**src/rtl/pred_outcome_tracker_pkg.sv**
```systemverilog
// Shared types for the branch-prediction outcome tracker: the in-flight entry
// record, error-flag bit positions and the saturating miss-counter helper.
package pred_outcome_tracker_pkg;

    typedef logic [15:0] lc3b_word;

    typedef struct packed {
        lc3b_word pc;
        logic     p0;
        logic     p1;
        logic     sel;
    } bp_entry_t;

    localparam int unsigned BP_DEPTH = 4;
    localparam int unsigned BP_PTR_W = 2;

    localparam int unsigned ERR_PC    = 2;
    localparam int unsigned ERR_UNDER = 1;
    localparam int unsigned ERR_OVER  = 0;

    localparam lc3b_word MISS_MAX = 16'hFFFF;

    function automatic lc3b_word sat_inc(input lc3b_word v, input logic en);
        return (en && (v != MISS_MAX)) ? v + 16'd1 : v;
    endfunction

endpackage

```
**src/rtl/pred_outcome_tracker_fifo.sv**
```systemverilog
// In-order storage for in-flight branch predictions. Push/pop arrive already
// qualified by the top, but are re-guarded here so the FIFO can never corrupt itself.
module bp_entry_fifo
    import pred_outcome_tracker_pkg::*;
#(
    parameter int DEPTH = BP_DEPTH,
    parameter int PTR_W = BP_PTR_W
) (
    input  logic             clk,
    input  logic             rst_n,
    input  logic             push_i,
    input  bp_entry_t        wdata_i,
    input  logic             pop_i,
    input  logic             flush_i,
    output bp_entry_t        head_o,
    output logic [PTR_W:0]   count_o,
    output logic             full_o,
    output logic             empty_o
);

    localparam logic [PTR_W:0] FULL_CNT = (PTR_W+1)'(DEPTH);

    bp_entry_t [DEPTH-1:0] mem_q;
    logic [PTR_W-1:0]      wr_ptr_q, wr_ptr_d;
    logic [PTR_W-1:0]      rd_ptr_q, rd_ptr_d;
    logic [PTR_W:0]        count_q, count_d;
    logic                  push_en, pop_en;

    assign empty_o = (count_q == '0);
    assign full_o  = (count_q == FULL_CNT);
    assign count_o = count_q;
    assign head_o  = mem_q[rd_ptr_q];

    // A flush drops any same-cycle push; a full FIFO only accepts a push when it also pops.
    assign pop_en  = pop_i & ~empty_o;
    assign push_en = push_i & ~flush_i & (~full_o | pop_en);

    always_comb begin
        wr_ptr_d = wr_ptr_q;
        rd_ptr_d = rd_ptr_q;
        count_d  = count_q + (PTR_W+1)'(push_en) - (PTR_W+1)'(pop_en);
        if (push_en) wr_ptr_d = wr_ptr_q + PTR_W'(1);
        if (pop_en)  rd_ptr_d = rd_ptr_q + PTR_W'(1);
        if (flush_i) begin
            count_d  = '0;
            rd_ptr_d = wr_ptr_d;
        end
    end

    always_ff @(posedge clk or negedge rst_n) begin
        if (!rst_n) begin
            wr_ptr_q <= '0;
            rd_ptr_q <= '0;
            count_q  <= '0;
            mem_q    <= '0;
        end else begin
            wr_ptr_q <= wr_ptr_d;
            rd_ptr_q <= rd_ptr_d;
            count_q  <= count_d;
            if (push_en) mem_q[wr_ptr_q] <= wdata_i;
        end
    end

endmodule

```
**src/rtl/pred_outcome_tracker.sv**
```systemverilog
// Tracks component/meta predictions from IF to WB and produces same-cycle
// correctness feedback for the choice predictor plus sticky error and miss statistics.
module pred_outcome_tracker
    import pred_outcome_tracker_pkg::*;
#(
    parameter int DEPTH = BP_DEPTH,
    parameter int PTR_W = BP_PTR_W
) (
    input  logic           clk,
    input  logic           rst_n,
    input  logic           if_push,
    input  lc3b_word       if_pc,
    input  logic           if_p0_taken,
    input  logic           if_p1_taken,
    input  logic           if_pred_select,
    input  logic           wb_resolve,
    input  lc3b_word       wb_pcplus2,
    input  logic           wb_taken,
    input  logic           flush,
    output logic           wbisbranch,
    output logic           p0_pred_correct,
    output logic           p1_pred_correct,
    output logic           mispredict,
    output logic           full,
    output logic           empty,
    output logic [PTR_W:0] count,
    output logic [2:0]     err_flags,
    output lc3b_word       p0_miss_cnt,
    output lc3b_word       p1_miss_cnt
);

    bp_entry_t head, wdata;
    logic      do_pop, sel_pred, pc_bad, underflow, overflow;
    logic [2:0] err_flags_q, err_flags_d;
    lc3b_word  p0_miss_q, p0_miss_d, p1_miss_q, p1_miss_d;

    assign wdata = '{pc: if_pc, p0: if_p0_taken, p1: if_p1_taken, sel: if_pred_select};

    bp_entry_fifo #(.DEPTH(DEPTH), .PTR_W(PTR_W)) u_fifo (
        .clk     (clk),
        .rst_n   (rst_n),
        .push_i  (if_push),
        .wdata_i (wdata),
        .pop_i   (do_pop),
        .flush_i (flush),
        .head_o  (head),
        .count_o (count),
        .full_o  (full),
        .empty_o (empty)
    );

    // WB feedback is purely combinational off the head so the choice table updates this cycle.
    assign do_pop          = wb_resolve & ~empty;
    assign wbisbranch      = do_pop;
    assign sel_pred        = head.sel ? head.p1 : head.p0;
    assign p0_pred_correct = do_pop & (head.p0 == wb_taken);
    assign p1_pred_correct = do_pop & (head.p1 == wb_taken);
    assign mispredict      = do_pop & (sel_pred != wb_taken);

    assign pc_bad    = do_pop & ((wb_pcplus2 - 16'h2) != head.pc);
    assign underflow = wb_resolve & empty;
    assign overflow  = if_push & full & ~do_pop & ~flush;

    always_comb begin
        err_flags_d            = err_flags_q;
        err_flags_d[ERR_PC]    = err_flags_q[ERR_PC]    | pc_bad;
        err_flags_d[ERR_UNDER] = err_flags_q[ERR_UNDER] | underflow;
        err_flags_d[ERR_OVER]  = err_flags_q[ERR_OVER]  | overflow;
        p0_miss_d = sat_inc(p0_miss_q, do_pop & (head.p0 != wb_taken));
        p1_miss_d = sat_inc(p1_miss_q, do_pop & (head.p1 != wb_taken));
    end

    always_ff @(posedge clk or negedge rst_n) begin
        if (!rst_n) begin
            err_flags_q <= '0;
            p0_miss_q   <= '0;
            p1_miss_q   <= '0;
        end else begin
            err_flags_q <= err_flags_d;
            p0_miss_q   <= p0_miss_d;
            p1_miss_q   <= p1_miss_d;
        end
    end

    assign err_flags   = err_flags_q;
    assign p0_miss_cnt = p0_miss_q;
    assign p1_miss_cnt = p1_miss_q;

endmodule

```
**config.mk**
```make
export PLATFORM = asap7
export DESIGN_NAME = pred_outcome_tracker
export DESIGN_NICKNAME = d
export VERILOG_FILES = /design/src/rtl/pred_outcome_tracker_pkg.sv /design/src/rtl/pred_outcome_tracker_fifo.sv /design/src/rtl/pred_outcome_tracker.sv
export SDC_FILE = /design/constraint.sdc
export NUM_CORES = 1
export LEC_CHECK = 0
export BUFFER_PORTS_ARGS = -buffer_cell BUFx2_ASAP7_75t_R
export CORE_MARGIN = 1.5
export CORE_UTILIZATION = 65
export CORNER = BC
export CTS_BUF_LIST = BUFx4_ASAP7_75t_R BUFx8_ASAP7_75t_R
export DETAILED_ROUTE_END_ITERATION = 10
export PLACE_DENSITY = 0.86
export SLEW_MARGIN = 20
export SYNTH_ARGS = -nofsm -noshare
export SYNTH_HDL_FRONTEND = slang
export SYNTH_SLANG_ARGS = --single-unit
```
**constraint.sdc**
```tcl
# times in ps, capacitances in fF
create_clock -name clk -period 680 [get_ports clk]
set_clock_uncertainty 10 [all_clocks]
set_input_delay 68 -clock clk [delete_from_list [all_inputs] [get_ports clk]]
set_output_delay 68 -clock clk [all_outputs]
set_load 5 [all_outputs]
```
# After elaboration in Yosys (flattened, before gate mapping)

Cells that the tools add are included.

Flip-flop bits (word level): 118
Output and inout port bits: 44
Bits of input ports: 41

Multiplexer cells: 10
Bitwise logic cells: 22
$add $sub $neg: 7
Reduce and logical (&&, ||, !) cells: 5
Equal/unequal tests: 9
$lt $le $gt $ge: 3

Operators with widths:

| operator                                                                     | number |
|---|---|
| 76-bit bitwise mux                                                           | 1 |
| 19-bit binary-select mux with 2-bit select                                   | 1 |
| 19-bit demux with 2-bit select                                               | 1 |
| 19-bit two-way mux                                                           | 2 |
| 16-bit by 1-bit adder with 16-bit output, second input constant              | 2 |
| 16-bit inequality test, second input constant                                | 2 |
| 16-bit inequality test                                                       | 1 |
| 16-bit by 2-bit subtractor with 16-bit output, second input constant         | 1 |
| 1-bit bitwise AND                                                            | 14 |
| 2-bit by 3-bit less-than comparator with 1-bit output, second input constant | 2 |
| 2-bit two-way mux                                                            | 3 |
| 2-bit by 1-bit adder with 2-bit output, second input constant                | 2 |
| 1-bit inverter                                                               | 4 |
| 1-bit OR                                                                     | 4 |
| 3-bit by 1-bit adder with 3-bit output                                       | 1 |
| 3-bit == test, second input constant                                         | 1 |
| 1-bit logical AND                                                            | 3 |
| 3-bit zero test                                                              | 1 |
| 3-bit two-way mux                                                            | 1 |
| 1-bit inequality test                                                        | 3 |
| 3-bit by 1-bit subtractor with 3-bit output                                  | 1 |
| 1-bit == test                                                                | 2 |
| 2-bit by 1-bit >= comparator with 1-bit output, second input constant        | 1 |
| 2-bit nonzero test                                                           | 1 |
| 1-bit two-way mux                                                            | 1 |

# Logic depth before layout (Yosys ltp)

Word-level depth: 9
Mapped depth: 10
Gate-level depth less buffers: 9

# Cells and area by module

Synthesis repeated with hierarchy kept, for this count alone.

Cell total of the unflattened synthesis: 739
Area total of the unflattened synthesis: 101.900 um^2

By module, submodules not included:

| module               | area an instance (um^2) | instances | cells an instance |
|---|---|---|---|
| bp_entry_fifo        | 67.491                  | 1         | 494 |
| pred_outcome_tracker | 34.409                  | 1         | 245 |

# Worst setup path before layout

Ideal clock, no wire load.

Path type: register -> output
Start point: register u_fifo.rd_ptr_q[0]
End point: output port mispredict
Arrival time: 224.3 ps
Buffers on the path: 3
Stages on the path, launching flop included: 11
Path slack: 377.7 ps
Path through: DFFASRHQNx1 > BUFx6f > BUFx2 > BUFx2 > NAND2x1 > OA211x2 > NOR2x1 > NAND2x1 > OA21x2 > XNOR2x2 > NOR2x1

Word-level cells in the longest chain between the ends: 5

Ends and longest elaborated chain:

| what                                       | line                            | source |
|---|---|---|
| from (decl)                                | pred_outcome_tracker_fifo.sv:25 | `logic [PTR_W-1:0] rd_ptr_q, rd_ptr_d;` |
| from (signal assigned)                     | pred_outcome_tracker_fifo.sv:58 | `rd_ptr_q <= rd_ptr_d;` |
| 19-bit binary-select mux with 2-bit select | pred_outcome_tracker_fifo.sv:32 | `assign head_o = mem_q[rd_ptr_q];` |
| 19-bit two-way mux (implied by the code)   | pred_outcome_tracker_fifo.sv:32 |  |
| 1-bit two-way mux                          | pred_outcome_tracker.sv:55      | `assign sel_pred = head.sel ? head.p1 : head.p0;` |
| 1-bit inequality test                      | pred_outcome_tracker.sv:58      | `assign mispredict = do_pop & (sel_pred != wb_taken);` |
| 1-bit bitwise AND                          | pred_outcome_tracker.sv:58      |  |
| to (decl)                                  | pred_outcome_tracker.sv:23      | `output logic mispredict,` |

Every way passes these cells. The select of a mux whose other input is x is not followed.

# Worst setup path in the final report

Start point: register u_fifo.rd_ptr_q[1]
End point: output port mispredict

The elaborated chain is that of the path after synthesis.

==> out/metrics.yaml <==
clockRootBuffer: "BUFx4"
cp_slowest_cell: "DFFASRHQNx1"
synth_top_area_cell: "DFFASRHQNx1"
critical_path_required_ps: 602
yosysTopAreaCellShare: 0.458
yosysSeqAreaShare: 0.458
min_period_ps: 469
slew_headroom: 0.299
m4_length_um: 237
synthFlopType: "DFFASRHQNx1"
post_cts_resized: 0
overflow: 0
gp_congestion: 0.566
pin_count: 85
end_kind: "output pin"
yosys_warnings: 1
dp_hpwl_mm: 1.30
arrival_ps: 391
worstSkewPairLatency_ps: 58
grt_max_degree: 65
diodes: 0
synthTopCellsByArea: "DFFASRHQNx1 46%, AO21x1 6.9%, NOR2x1 6.2%"
tightest_slew_ps: 224
num_vias: 6826
clk_pin_slew_ps: 11
synth_area_um2: 97.6
first_iter_violations: 164
cts_made_buffers: 17
finalCritPeriodShare: 0.690
clock_tree.buffer_depth: 2
final_nets: 917
worstSetupStartpointType: "register"
multi_input_area_um2: 46.7
cts_tree: "done"
synthCells: 681
setup_viol: 0
setup_ws_ps: 211
placementRows: 44
grt_pass1_vias: 6302
hold_viol: 0
power_density_nw_per_um2: 13200
post-route-cell-area_um2: 114
synth.most_common_cell: "DFFASRHQNx1"
status: "finished clean"
placed_area_um2: 109
wl_m2_um: 645
firstDrtPassIters: 4
crit_chain: "INVx1 -> OA211x2 -> OR2x2 -> OA21x2 -> XNOR2x2 -> NOR2x1 -> BUFx2"
maxCapViolations: 0
p_leak_nw: 58.0
fp.dieH_um: 15.3
worstPathMaxFanout: 25
ys_types: 34
crit_type: "register to output pin"
coreArea_um2: 145
cts.sinks: 118
area_growth_pct: 16.8
cpPeakStageDelay_ps: 95
fillerInstances: 707
async_flop_share: 1.00
ys_seq_elements: 118
htreeDepth: 4
ys_top_cells_by_count: "118 x DFFASRHQNx1, 77 x AO21x1, 74 x INVx1"
vias_per_cell: 6.99
fmax_mhz: 2130
avgSynthCellArea_um2: 0.143
post-place-ws_ps: 246
wire_per_inst_um: 1.92
reg2reg_slack_ps: 239
wl_m3_um: 923
route.detailed.drc: 0
routed_wl_mm: 1.87
cts_hold_buf: 0
regArea_um2: 44.7
start_util: 0.673
grtUsageTotal: 0.100
grt_pass1_wl_mm: 3.02
drtAntennaViolNets: 0
ir_drop_mv: 3.48
drive_gt1_frac: 0.306
rsz0062_at_grt: "false"
die_x_um: 15.3
finalSetupTns_ps: 0
port-buffer-count: 84
finalPower_w: 0.00151
cts_setup_buffers: 0
final_max_slew_viol_count: 0
min-delay-path-class: "input pin to register"
dieArea_um2: 233
final cells by class:
| type | instances | share of cell area |
|---|---|---|
| clock buffers | 22 | 0.0312 |
| clock inverters | 10 | 0.00576 |
| inverters | 78 | 0.0307 |
| multi-input cells | 451 | 0.410 |
| flip-flops and latches | 118 | 0.392 |
| well taps | 88 | 0.0225 |
| tie cells | 118 | 0.0453 |
| repair buffers | 91 | 0.0622 |
flip-flops by register name (all words and copies together), names as in the netlist:
| register | flops |
|---|---|
| u_fifo.mem_q | 76 |
| p1_miss_cnt | 16 |
| u_fifo.rd_ptr_q | 2 |
| u_fifo.wr_ptr_q | 2 |
| p0_miss_cnt | 16 |
| u_fifo.count_o | 3 |
| err_flags | 3 |
cells in the final DEF, fill, tap and decap left out, drive strengths merged:
cell type	synthesis	final
DFFASRHQN	118	118
TIEHI	1	118
BUF	33	113
INV	78	88
AO21	77	77
NOR2	69	69
NAND2	52	52
OA21	36	36
XNOR2	32	32
AND2	27	27
OA211	26	26
OR3	26	26
OR2	18	18
OR4	17	17
NOR3	13	13
OAI21	13	13
OR5	9	9
AOI21	8	8
AND3	7	7
XOR2	6	6
AOI211	4	4
NAND3	3	3
AND5	2	2
AO32	2	2
AOI22	1	1
AOI221	1	1
OA31	1	1
FA	1	1
critical path: cells and delay by family, from the launching register on:
kind | cells | cell delay (ps)
buffers and inverters | 2 | 106
flip-flops | 1 | 95
XOR/XNOR | 1 | 20
AND/OR/NAND/NOR | 2 | 25
AO/OA/AOI/OAI | 2 | 82
routing by layer:
metal | GRT usage | vias up | share of wire
M7 | 0 | - | 0
M6 | 0 | 0 | 0
M5 | 0.0287 | 0 | 0.034
M4 | 0.0320 | 69 | 0.13
M3 | 0.202 | 501 | 0.49
M2 | 0.229 | 3726 | 0.34
M1 | - | 2530 | -
logic make-up after synthesis:
| logic type | count (synthesis) | share of synthesized area |
|---|---|---|
| other | 1 | 0.000448 |
| AOI/OAI and AO/OA | 169 | 0.178 |
| adders and majority gates | 1 | 0.00209 |
| DFF | 118 | 0.458 |
| xor gates and xnor gates | 38 | 0.0628 |
| and+or+nand+nor | 243 | 0.236 |
| buffers and inverters | 111 | 0.0622 |
power by group:
| group | total, W | switching, W | internal (W) |
|---|---|---|---|
| Sequential | 0.000536 | 0.000119 | 0.000416 |
| Combinational | 0.000731 | 0.000347 | 0.000383 |
| Clock | 0.000241 | 0.000102 | 0.000139 |
per-stage QoR:
step / utilization / cells / hold WS [ps]
global placement: 0.752 / 939 / 27.2
floorplan: - / 798 / 25.9
finish: 0.786 / 976 / 16.4
CTS: 0.781 / 971 / 14.2
detailed placement: 0.752 / 939 / 28.5
global route: 0.786 / 976 / 13.1
final timing paths:
| kind | cells past startpoint | endpoint | start |
|---|---|---|---|
| max in group asynchronous | 2 | u_fifo.mem_q[17] | rst_n |
| worst min register to register | 1 | err_flags[0] | err_flags[0] |
| worst min-delay path | 2 | u_fifo.mem_q[74] | if_pc[14] |
| worst max register to register | 7 | p1_miss_cnt[11] | u_fifo.rd_ptr_q[1] |
| worst max-delay path | 7 | mispredict | u_fifo.rd_ptr_q[1] |
| min in group asynchronous | 1 | p0_miss_cnt[5] | rst_n |
Note: power is estimated with default switching activity, not from simulation.
